The PDK used here is IHP SG13G2 with a modified .lib file: the timing, capacitance and power values were changed, while the .lef, .gds and wire RC files are unchanged. All results below are for the modified .lib, and differ from what the original PDK gives.

File: config.mk
export PLATFORM = ihp-sg13g2
export DESIGN_NAME = alu4_acc_ctrl_flat
export DESIGN_NICKNAME = d
export VERILOG_FILES = /design/src/rtl/alu4_acc_ctrl_if.sv /design/src/rtl/alu4_acc_ctrl.sv /design/src/flat_wrapper.sv
export SDC_FILE = /design/constraint.sdc
export NUM_CORES = 1
export LEC_CHECK = 0
export BUFFER_PORTS_ARGS = -buffer_cell sg13g2_buf_2
export CAP_MARGIN = 5
export CORE_MARGIN = 20
export CORE_UTILIZATION = 34
export CTS_CLUSTER_DIAMETER = 60
export DETAILED_ROUTE_END_ITERATION = 12
export LIB_FILES = /design/modified/sg13g2_stdcell_typ_1p20V_25C.lib
export MAX_ROUTING_LAYER = Metal4
export SETUP_SLACK_MARGIN = 0.15
export SYNTH_ARGS = -nofsm -noshare
export SYNTH_HDL_FRONTEND = slang
export SYNTH_SLANG_ARGS = --single-unit
File: constraint.sdc
create_clock -name clk -period 2.2 [get_ports clk]
set_input_delay 0.22 -clock clk [delete_from_list [all_inputs] [get_ports clk]]
set_output_delay 0.22 -clock clk [all_outputs]
set_load 0.01 [all_outputs]
File: src/rtl/alu4_acc_ctrl_if.sv
// Command channel of the alu4 accumulator controller.
// A command is one of: load accumulator with cmd_b (cmd_ld=1), or run ALU
// opcode cmd_op with operand cmd_b against the accumulator (cmd_ld=0).
// Transfer happens on a rising clock edge where cmd_valid and cmd_ready are both high.
//   cmd_valid  master->slave  command present
//   cmd_ready  slave->master  controller idle, command can be taken
//   cmd_ld     master->slave  1: load, 0: ALU operation
//   cmd_op     master->slave  ALU opcode
//   cmd_b      master->slave  operand b / load value
interface alu4_acc_ctrl_if;
    logic       cmd_valid;
    logic       cmd_ready;
    logic       cmd_ld;
    logic [2:0] cmd_op;
    logic [3:0] cmd_b;

    modport master (
        output cmd_valid,
        output cmd_ld,
        output cmd_op,
        output cmd_b,
        input  cmd_ready
    );

    modport slave (
        input  cmd_valid,
        input  cmd_ld,
        input  cmd_op,
        input  cmd_b,
        output cmd_ready
    );
endinterface

File: src/rtl/alu4_acc_ctrl.sv
// Accumulator/sequencer around the combinational 4-bit ALU (alu4).
// Takes load / ALU commands over the cmd interface, presents acc, b_q and
// op_q to the ALU for one full cycle, then writes the ALU result back into
// the accumulator and captures the c/n/z/v flags.
//
// Optional feature macro: ACC_STICKY_OV_EN
//   defined   : ov_sticky latches alu_v on each write-back, ov_clr clears it
//               (a set on the same edge wins over the clear)
//   undefined : ov_sticky tied low, ov_clr ignored
//
// Ports
//   clk, reset_n         clock (rising edge), async active-low reset
//   cmd                  command channel (slave side)
//   alu_a/alu_b/alu_op   to alu4 (registered: acc, b_q, op_q)
//   alu_result, alu_c/n/z/v  from alu4
//   acc                  accumulator
//   flag_c/n/z/v         registered ALU flags
//   done                 one-cycle pulse after each completed command
//   ov_clr, ov_sticky    sticky overflow clear / status
//
// state  | meaning
// -------+----------------------------------------------------------
// IDLE   | ready for a command; loads complete here in one edge
// EXEC   | ALU inputs held stable; next edge writes result and flags
module alu4_acc_ctrl #(
    parameter logic [3:0] ACC_INIT = 4'b0000
) (
    input  logic           clk,
    input  logic           reset_n,
    alu4_acc_ctrl_if.slave cmd,
    output logic [3:0]     alu_a,
    output logic [3:0]     alu_b,
    output logic [2:0]     alu_op,
    input  logic [3:0]     alu_result,
    input  logic           alu_c,
    input  logic           alu_n,
    input  logic           alu_z,
    input  logic           alu_v,
    output logic [3:0]     acc,
    output logic           flag_c,
    output logic           flag_n,
    output logic           flag_z,
    output logic           flag_v,
    output logic           done,
    input  logic           ov_clr,
    output logic           ov_sticky
);

    typedef enum logic {
        S_IDLE = 1'b0,
        S_EXEC = 1'b1
    } state_t;

    state_t     state, state_nxt;
    logic       ready_int;
    logic       ld_fire;
    logic       op_fire;
    logic       write_back;
    logic [3:0] b_q;
    logic [2:0] op_q;

    always_ff @(posedge clk or negedge reset_n) begin
        if (!reset_n) begin
            state <= S_IDLE;
        end else begin
            state <= state_nxt;
        end
    end

    always_comb begin
        state_nxt  = state;
        ready_int  = 1'b0;
        ld_fire    = 1'b0;
        op_fire    = 1'b0;
        write_back = 1'b0;
        case (state)
            S_IDLE: begin
                ready_int = 1'b1;
                if (cmd.cmd_valid) begin
                    if (cmd.cmd_ld) begin
                        ld_fire = 1'b1;
                    end else begin
                        op_fire   = 1'b1;
                        state_nxt = S_EXEC;
                    end
                end
            end
            S_EXEC: begin
                write_back = 1'b1;
                state_nxt  = S_IDLE;
            end
            default: state_nxt = S_IDLE;
        endcase
    end

    assign cmd.cmd_ready = ready_int;

    // Datapath: accumulator, latched operands and flags.
    always_ff @(posedge clk or negedge reset_n) begin
        if (!reset_n) begin
            acc    <= ACC_INIT;
            b_q    <= 4'h0;
            op_q   <= 3'b000;
            flag_c <= 1'b0;
            flag_n <= 1'b0;
            flag_z <= 1'b0;
            flag_v <= 1'b0;
            done   <= 1'b0;
        end else begin
            done <= ld_fire | write_back;
            if (ld_fire) begin
                acc <= cmd.cmd_b;
            end
            if (op_fire) begin
                b_q  <= cmd.cmd_b;
                op_q <= cmd.cmd_op;
            end
            if (write_back) begin
                acc    <= alu_result;
                flag_c <= alu_c;
                flag_n <= alu_n;
                flag_z <= alu_z;
                flag_v <= alu_v;
            end
        end
    end

    assign alu_a  = acc;
    assign alu_b  = b_q;
    assign alu_op = op_q;

`ifdef ACC_STICKY_OV_EN
    always_ff @(posedge clk or negedge reset_n) begin
        if (!reset_n) begin
            ov_sticky <= 1'b0;
        end else if (write_back && alu_v) begin
            ov_sticky <= 1'b1;
        end else if (ov_clr) begin
            ov_sticky <= 1'b0;
        end
    end
`else
    // Port kept for a uniform pinout; the clear has nothing to act on.
    logic unused_ov_clr;
    assign unused_ov_clr = ov_clr;
    assign ov_sticky     = 1'b0;
`endif

endmodule

File: src/flat_wrapper.sv
// flat-port wrapper written by rule: the top's interface ports become plain ports
module alu4_acc_ctrl_flat 
#(
    parameter logic [3:0] ACC_INIT = 4'b0000
)
  (clk, reset_n, alu_a, alu_b, alu_op, alu_result, alu_c, alu_n, alu_z, alu_v, acc, flag_c, flag_n, flag_z, flag_v, done, ov_clr, ov_sticky, cmd_cmd_valid, cmd_cmd_ld, cmd_cmd_op, cmd_cmd_b, cmd_cmd_ready);
  alu4_acc_ctrl_if cmd_i ();
  input  logic clk;
  input  logic reset_n;
  output logic [3:0] alu_a;
  output logic [3:0] alu_b;
  output logic [2:0] alu_op;
  input  logic [3:0] alu_result;
  input  logic alu_c;
  input  logic alu_n;
  input  logic alu_z;
  input  logic alu_v;
  output logic [3:0] acc;
  output logic flag_c;
  output logic flag_n;
  output logic flag_z;
  output logic flag_v;
  output logic done;
  input  logic ov_clr;
  output logic ov_sticky;
  input wire logic [$bits(cmd_i.cmd_valid)-1:0] cmd_cmd_valid;
  input wire logic [$bits(cmd_i.cmd_ld)-1:0] cmd_cmd_ld;
  input wire logic [$bits(cmd_i.cmd_op)-1:0] cmd_cmd_op;
  input wire logic [$bits(cmd_i.cmd_b)-1:0] cmd_cmd_b;
  output wire logic [$bits(cmd_i.cmd_ready)-1:0] cmd_cmd_ready;
  assign cmd_i.cmd_valid = cmd_cmd_valid;
  assign cmd_i.cmd_ld = cmd_cmd_ld;
  assign cmd_i.cmd_op = cmd_cmd_op;
  assign cmd_i.cmd_b = cmd_cmd_b;
  assign cmd_cmd_ready = cmd_i.cmd_ready;
  alu4_acc_ctrl #(.ACC_INIT(ACC_INIT)) u_core (.clk(clk), .reset_n(reset_n), .cmd(cmd_i), .alu_a(alu_a), .alu_b(alu_b), .alu_op(alu_op), .alu_result(alu_result), .alu_c(alu_c), .alu_n(alu_n), .alu_z(alu_z), .alu_v(alu_v), .acc(acc), .flag_c(flag_c), .flag_n(flag_n), .flag_z(flag_z), .flag_v(flag_v), .done(done), .ov_clr(ov_clr), .ov_sticky(ov_sticky));
endmodule
File: ihp-sg13g2_excerpts/config.mk
# Some lines of ihp-sg13g2/config.mk
# A value set with ?= is a default, which the design's own settings replace.
export DONT_USE_CELLS += \
sg13g2_lgcp_1 \
sg13g2_sighold \
sg13g2_slgcp_1 \
sg13g2_dfrbp_2
export IO_PLACER_V ?= Metal2
export IO_PLACER_H ?= Metal3
export CORE_MARGIN ?= 17.5
export PLACE_DENSITY ?= 0.65
export MIN_ROUTING_LAYER    ?= Metal2
export MAX_ROUTING_LAYER    ?= Metal5
File: ihp-sg13g2_excerpts/tech.lef
# Some lines of ihp-sg13g2/lef/sg13g2_tech.lef
LAYER Metal2
  TYPE ROUTING ;
  DIRECTION VERTICAL ;
  PITCH 0.48 ;
  WIDTH 0.20 ;
END Metal2
LAYER Metal3
  TYPE ROUTING ;
  DIRECTION HORIZONTAL ;
  PITCH 0.42 ;
  WIDTH 0.20 ;
END Metal3
LAYER Metal4
  TYPE ROUTING ;
  DIRECTION VERTICAL ;
  PITCH 0.48 ;
  WIDTH 0.20 ;
END Metal4
LAYER Metal5
  TYPE ROUTING ;
  DIRECTION HORIZONTAL ;
  PITCH 0.42 ;
  WIDTH 0.20 ;
END Metal5
# Some lines of ihp-sg13g2/lef/sg13g2_stdcell.lef
SITE CoreSite
  CLASS CORE ;
  SIZE 0.48 BY 3.78 ;
END CoreSite
File: ihp-sg13g2_excerpts/setRC.tcl
# Some lines of ihp-sg13g2/setRC.tcl
# kohm/um and pF/um, for estimates until the routed wires are extracted.
set_layer_rc -layer Metal2 -resistance 2.53519E-03 -capacitance 1.69121E-04
set_layer_rc -layer Metal3 -resistance 1.54329E-03 -capacitance 1.82832E-04
set_layer_rc -layer Metal4 -resistance 6.31424E-04 -capacitance 1.66454E-04
set_layer_rc -layer Metal5 -resistance 6.84051E-04 -capacitance 8.57431E-05
set_wire_rc -signal -resistance 2.07259E-03 -capacitance 1.73072E-04
set_wire_rc -clock -resistance 2.48603E-03 -capacitance 1.44812E-04
File: ihp-sg13g2_excerpts/modified/cells.lib
/* Modified .lib (not the original IHP SG13G2 values) */
/* An excerpt, not the whole library; the values are the modified ones that the flow read. It holds,
   for a selection of cell families, the type with the most instances after synthesis (run 1). It
   also covers part of the worst setup path after layout (run 1). Some of that path's arcs have
   their delay table, with only the index points near the path's slews and loads. Of an arc's
   conditions, only those that set its delay on the path are kept. The other tables are samples, cut
   to their first index points. Everything else is left out. */
/* /design/modified/sg13g2_stdcell_typ_1p20V_25C.lib (modified) */
library (sg13g2_stdcell_typ_1p20V_25C) {
  delay_model : table_lookup;
  capacitive_load_unit (1,pf);
  leakage_power_unit : "1pW";
  time_unit : "1ns";
  voltage_unit : "1V";
  nom_voltage : 1.2;
  power_lut_template (POWER_7x7ds1) {
    variable_1 : input_transition_time;
    variable_2 : total_output_net_capacitance;
  }
  lu_table_template (TIMING_DELAY_7x7ds1) {
    variable_1 : input_net_transition;
    variable_2 : total_output_net_capacitance;
  }
  power_lut_template (passive_POWER_7x1ds1) {
    variable_1 : input_transition_time;
  }
  cell (sg13g2_buf_1) {
    area : 7.2576;
    cell_leakage_power : 185.333;
    pin (X) {
      direction : "output";
      function : "A";
      max_capacitance : 0.3;
      timing () {
        related_pin : "A";
        timing_sense : positive_unate;
        timing_type : combinational;
        cell_rise (TIMING_DELAY_7x7ds1) {
          index_1 ("0.0966, 0.174");
          index_2 ("0.039, 0.0648, 0.108");
          values ( \
            "0.208305, 0.285865, 0.415826", \
            "0.23149, 0.309181, 0.438968" \
          );
        }
      }
      internal_power () {
        related_pin : "A";
        rise_power (POWER_7x7ds1) {
          index_1 ("0.0186, 0.0966");
          index_2 ("0.001, 0.0234");
          values ( \
            "0.00845734, 0.00906414", \
            "0.00805571, 0.00855308" \
          );
        }
      }
    }
    pin (A) {
      direction : "input";
      capacitance : 0.00183335;
    }
  }
  cell (sg13g2_dfrbpq_1) {
    area : 48.9888;
    cell_leakage_power : 939.349;
    pin (Q) {
      direction : "output";
      function : "IQ";
      max_capacitance : 0.3;
      timing () {
        related_pin : "CLK";
        timing_sense : non_unate;
        timing_type : rising_edge;
        cell_fall (TIMING_DELAY_7x7ds1) {
          index_1 ("0.0186, 0.0966");
          index_2 ("0.039, 0.0648");
          values ( \
            "0.321725, 0.397134", \
            "0.371716, 0.447085" \
          );
        }
      }
    }
    pin (CLK) {
      direction : "input";
      capacitance : 0.0026035;
      internal_power () {
        rise_power (passive_POWER_7x1ds1) {
          index_1 ("0.0186, 0.0966, 0.174");
          values ( \
            "0.0121515, 0.0117266, 0.0117556" \
          );
        }
      }
    }
    pin (D) {
      direction : "input";
      capacitance : 0.00133444;
    }
    pin (RESET_B) {
      direction : "input";
      capacitance : 0.00478146;
    }
    ff (IQ,IQN) {
      clear : "RESET_B'";
      clocked_on : "CLK";
      next_state : "D";
    }
  }
  cell (sg13g2_inv_2) {
    area : 7.2576;
    cell_leakage_power : 200.27;
    pin (Y) {
      direction : "output";
      function : "!(A)";
      max_capacitance : 0.6;
      timing () {
        related_pin : "A";
        timing_sense : negative_unate;
        timing_type : combinational;
        cell_rise (TIMING_DELAY_7x7ds1) {
          index_1 ("0.0186, 0.0966");
          index_2 ("0.001, 0.0468, 0.078");
          values ( \
            "0.0239616, 0.112965, 0.170916", \
            "0.0451091, 0.169799, 0.230074" \
          );
        }
      }
    }
    pin (A) {
      direction : "input";
      capacitance : 0.00578838;
    }
  }
  cell (sg13g2_mux2_1) {
    area : 18.144;
    cell_leakage_power : 564.116;
    pin (X) {
      direction : "output";
      function : "(!S*A0)+(S*A1)";
      max_capacitance : 0.3;
      timing () {
        related_pin : "S";
        timing_sense : negative_unate;
        timing_type : combinational;
        when : "(A0 * !A1)";
        cell_fall (TIMING_DELAY_7x7ds1) {
          index_1 ("0.0966, 0.174, 0.3294");
          index_2 ("0.001, 0.0234");
          values ( \
            "0.235629, 0.326056", \
            "0.264774, 0.35504", \
            "0.306581, 0.396975" \
          );
        }
      }
      internal_power () {
        related_pin : "S";
        rise_power (POWER_7x7ds1) {
          index_1 ("0.0186, 0.0966, 0.174");
          index_2 ("0.001, 0.0234");
          values ( \
            "0.014069, 0.0146589", \
            "0.0139274, 0.0144874", \
            "0.0138791, 0.0143293" \
          );
        }
      }
    }
    pin (A0) {
      direction : "input";
      capacitance : 0.00322544;
    }
    pin (A1) {
      direction : "input";
      capacitance : 0.00334615;
    }
    pin (S) {
      direction : "input";
      capacitance : 0.00585836;
    }
  }
  cell (sg13g2_nand2_2) {
    area : 10.8864;
    cell_leakage_power : 327.614;
    pin (Y) {
      direction : "output";
      function : "!(A*B)";
      max_capacitance : 0.6;
      timing () {
        related_pin : "A";
        timing_sense : negative_unate;
        timing_type : combinational;
        cell_rise (TIMING_DELAY_7x7ds1) {
          index_1 ("0.0186, 0.0966, 0.174");
          index_2 ("0.001, 0.0468");
          values ( \
            "0.0206492, 0.08756", \
            "0.0393616, 0.130646", \
            "0.048403, 0.164593" \
          );
        }
      }
    }
    pin (A) {
      direction : "input";
      capacitance : 0.00525612;
    }
    pin (B) {
      direction : "input";
      capacitance : 0.00537034;
    }
  }
  cell (sg13g2_nor3_2) {
    area : 16.3296;
    cell_leakage_power : 404.848;
    pin (Y) {
      direction : "output";
      function : "!(A+B+C)";
      max_capacitance : 0.6;
      timing () {
        related_pin : "A";
        timing_sense : negative_unate;
        timing_type : combinational;
        cell_rise (TIMING_DELAY_7x7ds1) {
          index_1 ("0.174, 0.3294");
          index_2 ("0.001, 0.0468");
          values ( \
            "0.1954, 0.576022", \
            "0.228789, 0.645789" \
          );
        }
      }
    }
    pin (A) {
      direction : "input";
      capacitance : 0.00535651;
    }
    pin (B) {
      direction : "input";
      capacitance : 0.00534917;
    }
    pin (C) {
      direction : "input";
      capacitance : 0.00518182;
    }
  }
  cell (sg13g2_tielo) {
    area : 7.2576;
    cell_leakage_power : 65.9467;
    pin (L_LO) {
      direction : "output";
      function : "0";
    }
  }
}
Results with the modified .lib:
### Word-level counts from Yosys, hierarchy flattened

Cells that the tools add are included.

* logic and storage cells: 23
* register bits: 17
* output and inout bits: 22
* input bits: 20

* bitwise gates (word level): 2
* reductions and logical operators: 1
* mux-type cells: 11

Operators with widths (count)
* 1-bit two-way mux: 8
* 4-bit two-way mux: 2
* 1-bit case mux with 2 select lines: 1
* 2-bit nonzero test: 1
* 1-bit NOT: 1
* 1-bit bitwise OR: 1

### Logic depth before layout (Yosys ltp)

Gate-level depths: netlist (run 1).

* depth after elaboration: 5
* depth in mapped cells: 4
* mapped depth without buffers: 3

### Worst setup path before layout (run 1)

No wires, ideal clock.

* path type: flip-flop to flip-flop
* start: register u_core.state
* end: register u_core.b_q[0], in the netlist u_core.alu_b[0]
* library setup time: 0.166 ns
* slack: 1.184 ns
* clock period less this slack: 1.016 ns
* arrival: 0.850 ns
* cell stages (with the launch flop): 5
* cell sequence: dfrbpq_1 > buf_16 > nor3_2 > buf_8 > mux2_1

* word-level cells in the longest chain between the ends: 1

RTL lines
* from (decl): line alu4_acc_ctrl.sv:54 `state_t state, state_nxt;`
* from (signal assigned): line alu4_acc_ctrl.sv:66 `state <= state_nxt;`
* 1-bit two-way mux: line alu4_acc_ctrl.sv:76 `case (state)`
* via u_core.op_fire: line alu4_acc_ctrl.sv:57 `logic op_fire;`
* to (signal assigned): line alu4_acc_ctrl.sv:115 `b_q <= cmd.cmd_b;`
* to (decl): line alu4_acc_ctrl.sv:59 `logic [3:0] b_q;`

The timed path passes the listed nets, and every way through them passes these cells.
A chain may end at the register's enable or synchronous reset.

### Worst setup path after layout (run 1)

* start: register u_core.state
* end: register u_core.op_q[0], in the netlist u_core.alu_op[0]

* word-level cells in the longest chain between the ends: 1

RTL lines
* 1-bit two-way mux: line alu4_acc_ctrl.sv:76
* to (signal assigned): line alu4_acc_ctrl.sv:116 `op_q <= cmd.cmd_op;`
* to (decl): line alu4_acc_ctrl.sv:60 `logic [2:0] op_q;`

Every way passes these cells.

### Cells and area after synthesis (run 1), for the excerpt's cell types

Cells by type
* dfrbpq_1: count 17, area of all instances 832.8 sq um
* mux2_1: count 15, area of all instances 272.2 sq um
* buf_1: count 5, area of all instances 36.3 sq um
* nor3_2: count 1, area of all instances 16.3 sq um
* nand2_2: count 1, area of all instances 10.9 sq um
* inv_2: count 1, area of all instances 7.3 sq um
* tielo: count 1, area of all instances 7.3 sq um
* other types (5): count 8, area of all instances 161.5 sq um
* all cells: count 49, area of all instances 1344.5 sq um

### Cell delays on the worst setup path of the routed design (run 1)

With extracted wires. A load is pins plus wire; the timer also models wire resistance, so a delay can differ from the table's value at that load.

* path type: flip-flop to flip-flop
* clock arrival at the launching flip-flop: 0.1823 ns

Arcs
* dfrbpq_1: arc CLK to Q, transitions rise to fall, input wire delay 0.0000 ns, input transition 0.0559 ns, fanout 6, load capacitance 0.0451 pF, arc delay 0.3630 ns
* nor3_2: arc A to Y, transitions fall to rise, input wire delay 0.0006 ns, input transition 0.1885 ns, fanout 1, load capacitance 0.0025 pF, arc delay 0.2113 ns
* buf_1: arc A to X, transitions rise to rise, input wire delay 0.0000 ns, input transition 0.1158 ns, fanout 8, load capacitance 0.0612 pF, arc delay 0.2801 ns
* mux2_1: arc S to X, transitions rise to fall, input wire delay 0.0011 ns, input transition 0.2733 ns, fanout 1, load capacitance 0.0029 pF, arc delay 0.2993 ns

* arrival: 1.3378 ns
* data required time: 2.2345 ns
* slack: 0.8968 ns

Results with the modified .lib:
==> results.json, run 1 <==
{
  "mappedNetlistNets": 69,
  "drt-total-wl_um": 2670,
  "cts_post_setup_buffers_inserted": 0,
  "min_period_over_period_pct": 59.2,
  "fin_util_pct": 47.4,
  "firstDrtPassIters": 3,
  "r2r_slack_ns": 0.90,
  "wl_per_cell_um": 29.0,
  "leakage_nw": 159,
  "regArea_sq_um": 833,
  "crit_family": "flip-flops",
  "crit_path_end": "u_core.alu_op[0]$_DFFE_PN0P_",
  "syn_inst": 49,
  "hpwl_um": 2200,
  "grt_start_max_net_pins": 9,
  "worstPathRequired_ns": 2.23,
  "antenna_found_initial": 0,
  "drv_slew": 0,
  "r2r-end": "u_core.alu_op[0]$_DFFE_PN0P_",
  "ios": 42,
  "crit_chain": "nor3_2, buf_1, mux2_1",
  "drc": 0,
  "max-cap-violations": 0,
  "die_w_um": 103,
  "place_congestion": 0.660,
  "cts_tree": "built",
  "worst-path-stages": 3,
  "post_dp_cell_area_sq_um": 1610,
  "fin_skew_ns": 0.00300,
  "slew_headroom_pct": 89.1,
  "arrival_ns": 1.34,
  "cp_num_buf_inv": 1,
  "critPathKind": "reg -> reg",
  "layout-drive-gt1-share_pct": 55.4,
  "initial_core_util_pct": 38.0,
  "clock-sinks": 17,
  "n_antenna_cell": 0,
  "syn2layout_area_growth_pct": 24.7,
  "layout.nets": 111,
  "top_layer_used": "Metal3",
  "crit_slowest_cell": "dfrbpq_1",
  "worstSkewPairLatency_ns": 0.19,
  "die_height_um": 103,
  "max_stage_delay_ns": 0.36,
  "rows": 15,
  "final_hold_viol_count": 0,
  "tightestPinTransition_ns": 0.273,
  "n_tap_cell": 0,
  "ir_drop_mv": 2.60,
  "via_per_inst": 4.82,
  "hold_path.class": "in -> async",
  "cts.path.max_buffers": 2,
  "yosys_warnings": 1,
  "htreeDepth": 2,
  "antenna_left": 0,
  "die_area_sq_um": 10600,
  "cts.repair.resized": 0,
  "ys_seq_elements": 17,
  "clkTransAtPathRegs_ns": 0.06,
  "cts-root-buf": "buf_2",
  "drv_fanout": 0,
  "vias": 443,
  "synth.avg_cell_area_sq_um": 27.4,
  "route.metal4.wl_um": 0,
  "core-area_sq_um": 3540,
  "fmax_ghz": 0.767,
  "ctsHoldBuffers": 0,
  "grt_overflow_total": 0,
  "grt_pass1_vias": 561,
  "crit_path_start_kind": "flip-flop",
  "powerDensity_nw_per_um2": 495,
  "port_buffers": 39,
  "track_usage_pct": 5.15,
  "numCtsBuffers": 5,
  "grt_pass1_wl_um": 4020,
  "wl_metal2_um": 1400,
  "crit_path_end_kind": "flip-flop",
  "r2r_cells": 3,
  "syn_area_sq_um": 1340,
  "yosysSeqAreaShare_pct": 61.9,
  "fin_area_sq_um": 1680,
  "synth.distinct_cells": 12,
  "finalSetupViolations": 0,
  "fillers": 219,
  "reg2reg_from": "u_core.state$_DFF_PN0_",
  "multi_input_area_sq_um": 386,
  "period_minus_slack_ns": 1.30,
  "cp_max_fo": 8,
  "startpoint": "u_core.state$_DFF_PN0_",
  "drt_iter0_drc": 32,
  "finalSetupTns_ns": 0,
  "status": "finished clean",
  "wl_metal3_um": 1270,
  "rsz0062_at_grt": "no"
}
[stage by stage]
stage                     worst slack [ns]  cells  hold slack [ns]  power (mW)
after floorplan                       1.18     49            0.348       0.630
after global placement               0.917     84            0.423       0.702
after detailed placement             0.869     84            0.425       0.705
after CTS                            0.861     92            0.262       0.837
after global routing                 0.782     92            0.250       0.863
final                                0.897     92            0.266       0.830
[worst min path at each step]
stage	start	to	slack [ns]	cells past startpoint
finish	reset_n	u_core.alu_op[1]$_DFFE_PN0P_	0.27	1
global route	reset_n	u_core.alu_op[1]$_DFFE_PN0P_	0.25	1
CTS	reset_n	u_core.alu_op[1]$_DFFE_PN0P_	0.26	1
detailed placement	u_core.alu_b[0]$_DFFE_PN0P_	u_core.alu_b[0]$_DFFE_PN0P_	0.42	1
global placement	u_core.alu_op[0]$_DFFE_PN0P_	u_core.alu_op[0]$_DFFE_PN0P_	0.42	1
floorplan	reset_n	u_core.acc[0]$_DFFE_PN0P_	0.35	0
[synthesized netlist by cell type (all sizes together)]
cell / number / area, sq um
mux2: 19 / 352
nor3: 1 / 16.3
nand2: 2 / 18.1
inv: 2 / 12.7
buf: 7 / 105
tielo: 1 / 7.26
dfrbpq: 17 / 833
[layout by cell type, fill, tap and decap left out]
cell type,count
buf_1,3
nand2_2,1
mux2_1,15
dfrbpq_1,17
nor3_2,1
mux2_2,4
buf_2,44
inv_2,1
nand2_1,1
inv_1,4
tielo,1
[layout make-up]
class | instances | share of cell area [%]
inverter | 2 | 0.758
tie | 1 | 0.433
clock buffer | 5 | 2.71
timing repair buffer | 42 | 22.4
sequential | 17 | 49.7
multi-input combinational | 22 | 23.1
clock inverter | 3 | 0.974
[logic make-up (layout without fill, tap and decap cells)]
kind of cell	Yosys count	count (layout)	share of synthesized area, %
muxes	19	19	26.2
DFF	17	17	61.9
buffers and inverters	9	52	8.77
and+or+nand+nor	3	3	2.56
other	1	1	0.540
[per-layer routing]
metal	GRT usage, %	vias to the layer above
Metal3	6.44	0
Metal5	-	-
Metal2	8.59	187
Metal4	0	0
Metal1	-	256
[report_power, final]
group / switching (mW) / internal [mW]
clock network: 0.0652 / 0.0710
logic: 0.0483 / 0.110
registers: 0.0167 / 0.518
Note: power is estimated with default switching activity, not from simulation.
==> run 2, diff against run 1 <==
==> constraint.sdc (replaced) <==
create_clock -name clk -period 1.2 [get_ports clk]
set_input_delay 0.12 -clock clk [delete_from_list [all_inputs] [get_ports clk]]
set_output_delay 0.12 -clock clk [all_outputs]
set_load 0.01 [all_outputs]
Results with the modified .lib:
==> results.json, run 2 (synthesis gave the netlist of run 1 again) <==
{
  "fmax_ghz": 1.02,
  "port_buffers": 39,
  "place_congestion": 0.655,
  "ctsHoldBuffers": 0,
  "fin_skew_ns": 0.00375,
  "slew_headroom_pct": 91.1,
  "antenna_left": 0,
  "dp_slack_ns": 0.145,
  "layout.nets": 112,
  "ios": 42,
  "grt_pass1_wl_um": 3930,
  "cp_num_buf_inv": 1,
  "crit_slowest_cell": "dfrbpq_1",
  "critPathKind": "reg -> reg",
  "hold_ws_ns": 0.140,
  "grt_overflow_total": 0,
  "status": "finished clean",
  "worst-path-stages": 3,
  "die_area_sq_um": 10600,
  "hold_path.class": "in -> async",
  "max-cap-violations": 0,
  "mostFrequentLayoutCell": "buf_2",
  "wl_per_cell_um": 29.1,
  "n_antenna_cell": 0,
  "worstSkewPairLatency_ns": 0.19,
  "drv_fanout": 0,
  "total_power_mw": 1.52,
  "stdcell_count": 93,
  "arrival_ns": 1.01,
  "drt-total-wl_um": 2710,
  "crit_path_start_kind": "flip-flop",
  "cts-root-buf": "buf_2",
  "final_hold_viol_count": 0,
  "grt_pass1_vias": 547,
  "die_w_um": 103,
  "numCtsBuffers": 5,
  "drt_iter0_drc": 12,
  "firstDrtPassIters": 4,
  "n_tap_cell": 0,
  "die_height_um": 103,
  "tightestPinTransition_ns": 0.222,
  "ir_drop_mv": 6.02,
  "cp_max_fo": 8,
  "period_minus_slack_ns": 0.979,
  "cts.path.max_buffers": 2,
  "clock-sinks": 17,
  "crit_family": "flip-flops",
  "finalSetupTns_ns": 0,
  "via_per_inst": 4.75,
  "powerDensity_nw_per_um2": 894,
  "r2r_cells": 3,
  "place_inst": 85,
  "syn2layout_area_growth_pct": 26.9,
  "max_stage_delay_ns": 0.26,
  "crit_chain": "nor3_2, buf_8, mux2_1",
  "grt_start_max_net_pins": 9,
  "cts_tree": "built",
  "antenna_found_initial": 0,
  "layout_common_cells": "buf_2 (45), dfrbpq_1 (17), mux2_1 (15)",
  "layout-drive-gt1-share_pct": 57.0,
  "htreeDepth": 2,
  "rsz0062_at_grt": "no",
  "min_period_over_period_pct": 81.6,
  "setup_ws_ns": 0.221,
  "clkTransAtPathRegs_ns": 0.06,
  "vias": 442,
  "drc": 0,
  "rows": 15,
  "core-area_sq_um": 3540,
  "drv_slew": 0,
  "hpwl_um": 2270,
  "crit_path_end_kind": "flip-flop",
  "leakage_nw": 160,
  "initial_core_util_pct": 38.0,
  "track_usage_pct": 5.11,
  "worstPathRequired_ns": 1.23,
  "finalSetupViolations": 0
}
==> run 2: cell count changes in the layout (fill, tap and decap cells not counted), sizes merged <==
cell  before  now
buf       47   48
==> run 2: routing by layer <==
metal	part of all wire [%]	track usage [%]	up-vias	routed length, um
Metal5	0	-	-	0
Metal4	0	0	0	0
Metal3	47	6.44	0	1280
Metal2	53	8.45	180	1430
Metal1	-	-	262	-
==> run 2: metrics by stage <==
stage,instance area [sq um],utilization (%)
after floorplan,1340,-
after global placement,1620,45.9
after detailed placement,1620,45.9
after CTS,1700,48.2
after global routing,1710,48.2
final,1710,48.2
==> run 2: report_power, final <==
group	internal, mW	switching, mW	total, mW
logic	0.208	0.0919	0.300
registers	0.950	0.0292	0.979
clock network	0.130	0.116	0.246
total	1.29	0.237	1.52
==> run 2: path summary, 6_finish.rpt <==
check / slack [ns] / end / start
hold / removal: 0.14 / u_core.alu_op[0]$_DFFE_PN0P_ / reset_n
setup reg to reg: 0.22 / u_core.alu_op[0]$_DFFE_PN0P_ / u_core.state$_DFF_PN0_
min in group clk: 0.17 / u_core.alu_op[1]$_DFFE_PN0P_ / cmd_cmd_op[1]
setup / recovery: 0.22 / u_core.alu_op[0]$_DFFE_PN0P_ / u_core.state$_DFF_PN0_
hold reg to reg: 0.44 / u_core.alu_op[1]$_DFFE_PN0P_ / u_core.alu_op[1]$_DFFE_PN0P_
max in group asynchronous: 0.75 / u_core.flag_n$_DFFE_PN0P_ / reset_n
==> run 2: worst register-to-register path: stages (launching register included) <==
cell,delay (ns)
dfrbpq_1,0.26
nor3_2,0.19
buf_8,0.16
mux2_1,0.22
==> run 2: final cells by class <==
| cell class | instances | area [sq um] |
|---|---|---|
| inverters | 2 | 16.3 |
| multi-input cells | 22 | 386 |
| flip-flops and latches | 17 | 833 |
| repair buffers | 43 | 401 |
| fillers | 213 | 1830 |
| clock inverters | 3 | 16.3 |
| tie cells | 1 | 7.26 |
| clock buffers | 5 | 45.4 |
==> run 2: timing repair <==
action / CTS / global route
setup buffers: 0 / 0
setup endpoints to repair: 8 / 2
resized for setup: 3 / 1
pin swaps: 0 / 1
==> run 3, diff against run 2 <==
==> constraint.sdc (replaced) <==
create_clock -name clk -period 1 [get_ports clk]
set_input_delay 0.1 -clock clk [delete_from_list [all_inputs] [get_ports clk]]
set_output_delay 0.1 -clock clk [all_outputs]
set_load 0.01 [all_outputs]
Results with the modified .lib:
==> results.json, run 3 (synthesis gave the netlist of run 1 again) <==
{
  "cp_max_fo": 3,
  "ios": 42,
  "leakage_nw": 157,
  "antenna_left": 0,
  "min_period_over_period_pct": 97.2,
  "slew_headroom_pct": 93.7,
  "core-area_sq_um": 3540,
  "status": "finished clean",
  "drt_iter0_drc": 37,
  "drc": 0,
  "htreeDepth": 2,
  "drv_slew": 0,
  "r2r_slack_ns": 0.03,
  "startpoint": "u_core.state$_DFF_PN0_",
  "n_tap_cell": 0,
  "rows": 15,
  "place_congestion": 0.681,
  "fmax_ghz": 1.03,
  "grt_start_max_net_pins": 9,
  "drt-total-wl_um": 2670,
  "cts.path.max_buffers": 2,
  "fillers": 209,
  "clock-sinks": 17,
  "vias": 456,
  "use_metal4_pct": 0,
  "final_hold_viol_count": 0,
  "dp_slack_ns": -0.000487,
  "cts-root-buf": "buf_2",
  "ir_drop_mv": 7.30,
  "fin_area_sq_um": 1760,
  "crit_path_end": "u_core.alu_op[0]$_DFFE_PN0P_",
  "crit_family": "flip-flops",
  "crit_slowest_cell": "dfrbpq_2",
  "worstPathRequired_ns": 1.03,
  "grt_pass1_wl_um": 3940,
  "die_height_um": 103,
  "drv_fanout": 0,
  "tightestPinTransition_ns": 0.159,
  "setup_ws_ns": 0.0282,
  "layout.nets": 115,
  "cp_num_buf_inv": 1,
  "wl_per_cell_um": 27.8,
  "firstDrtPassIters": 4,
  "period_minus_slack_ns": 0.972,
  "ctsHoldBuffers": 0,
  "arrival_ns": 1.01,
  "powerDensity_nw_per_um2": 1050,
  "hold_path.class": "in -> async",
  "port_buffers": 39,
  "rsz0062_at_grt": "yes",
  "die_area_sq_um": 10600,
  "layout-drive-gt1-share_pct": 58.3,
  "antenna_found_initial": 0,
  "max_stage_delay_ns": 0.27,
  "r2r-end": "u_core.alu_op[0]$_DFFE_PN0P_",
  "worst-path-stages": 3,
  "grt_use_metal2_pct": 8.18,
  "worstSkewPairLatency_ns": 0.19,
  "reg2reg_from": "u_core.state$_DFF_PN0_",
  "metal3_usage_pct": 6.71,
  "die_w_um": 103,
  "hold_ws_ns": 0.152,
  "numCtsBuffers": 5,
  "max-cap-violations": 0,
  "finalSetupViolations": 0,
  "n_antenna_cell": 0,
  "cts_tree": "built",
  "hpwl_um": 2190,
  "grt_pass1_vias": 571,
  "post_dp_cell_area_sq_um": 1630,
  "clkTransAtPathRegs_ns": 0.06,
  "crit_path_end_kind": "flip-flop",
  "grt_overflow_total": 0,
  "r2r_cells": 3,
  "layout_common_cells": "buf_2 (45), dfrbpq_1 (16), mux2_1 (15)",
  "crit_chain": "nor3_2, buf_1, mux2_1",
  "syn2layout_area_growth_pct": 30.9,
  "fin_skew_ns": 0.00626,
  "grt-busiest-layer": "Metal2",
  "mostFrequentLayoutCell": "buf_2",
  "initial_core_util_pct": 38.0,
  "critPathKind": "reg -> reg",
  "crit_path_start_kind": "flip-flop",
  "track_usage_pct": 5.14,
  "via_per_inst": 4.75
}
[run 3: metrics by stage]
stage	utilization, %	cells	total power, mW	TNS (ns)
2_1_floorplan	-	49	1.39	0
5_1_grt	49.7	96	1.91	-0.200
6_report	49.7	96	1.84	0
3_5_place_dp	46.2	86	1.55	-0.000487
3_3_place_gp	46.2	86	1.55	0
4_1_cts	48.2	95	1.85	0
[run 3: worst reg2reg max path: stages, from the launching register on]
cell      delay, ns
dfrbpq_2       0.27
nor3_2         0.14
buf_1          0.16
mux2_1         0.24
[run 3: cell type report]
cell class	instances	area [sq um]	area share, %
Clock inverter	3	16.3	0.928
Inverter	2	23.6	1.34
Tie cell	1	7.26	0.412
Timing Repair Buffer	46	446	25.4
Sequential cell	17	835	47.4
Clock buffer	5	45.4	2.58
Multi-Input combinational cell	22	386	22.0
[run 3: worst min path at each step]
stage / startpoint / end / slack, ns
floorplan: reset_n / u_core.acc[0]$_DFFE_PN0P_ / 0.23
global placement: reset_n / u_core.alu_op[2]$_DFFE_PN0P_ / 0.35
detailed placement: cmd_cmd_op[1] / u_core.alu_op[1]$_DFFE_PN0P_ / 0.35
CTS: alu_result[2] / u_core.acc[2]$_DFFE_PN0P_ / 0.14
global route: alu_result[3] / u_core.acc[3]$_DFFE_PN0P_ / 0.13
finish: reset_n / u_core.state$_DFF_PN0_ / 0.15
[run 3: report_power, final]
part           switching (mW)  internal (mW)
sequential             0.0352           1.14
clock                   0.138          0.156
combinational           0.113          0.260
total                   0.286           1.56
[run 3: per-layer routing]
| layer | part of all wire (%) | up-vias | wire [um] |
|---|---|---|---|
| Metal5 | 0 | - | 0 |
| Metal3 | 47 | 2 | 1270 |
| Metal4 | 0.52 | 0 | 14 |
| Metal1 | - | 266 | - |
| Metal2 | 52 | 188 | 1390 |
[run 3: repair_timing]
| item | CTS | global route |
|---|---|---|
| setup endpoints to repair | 11 | 16 |
| resized for setup | 0 | 8 |
| pin swaps | 1 | 0 |
| setup buffers | 1 | 1 |
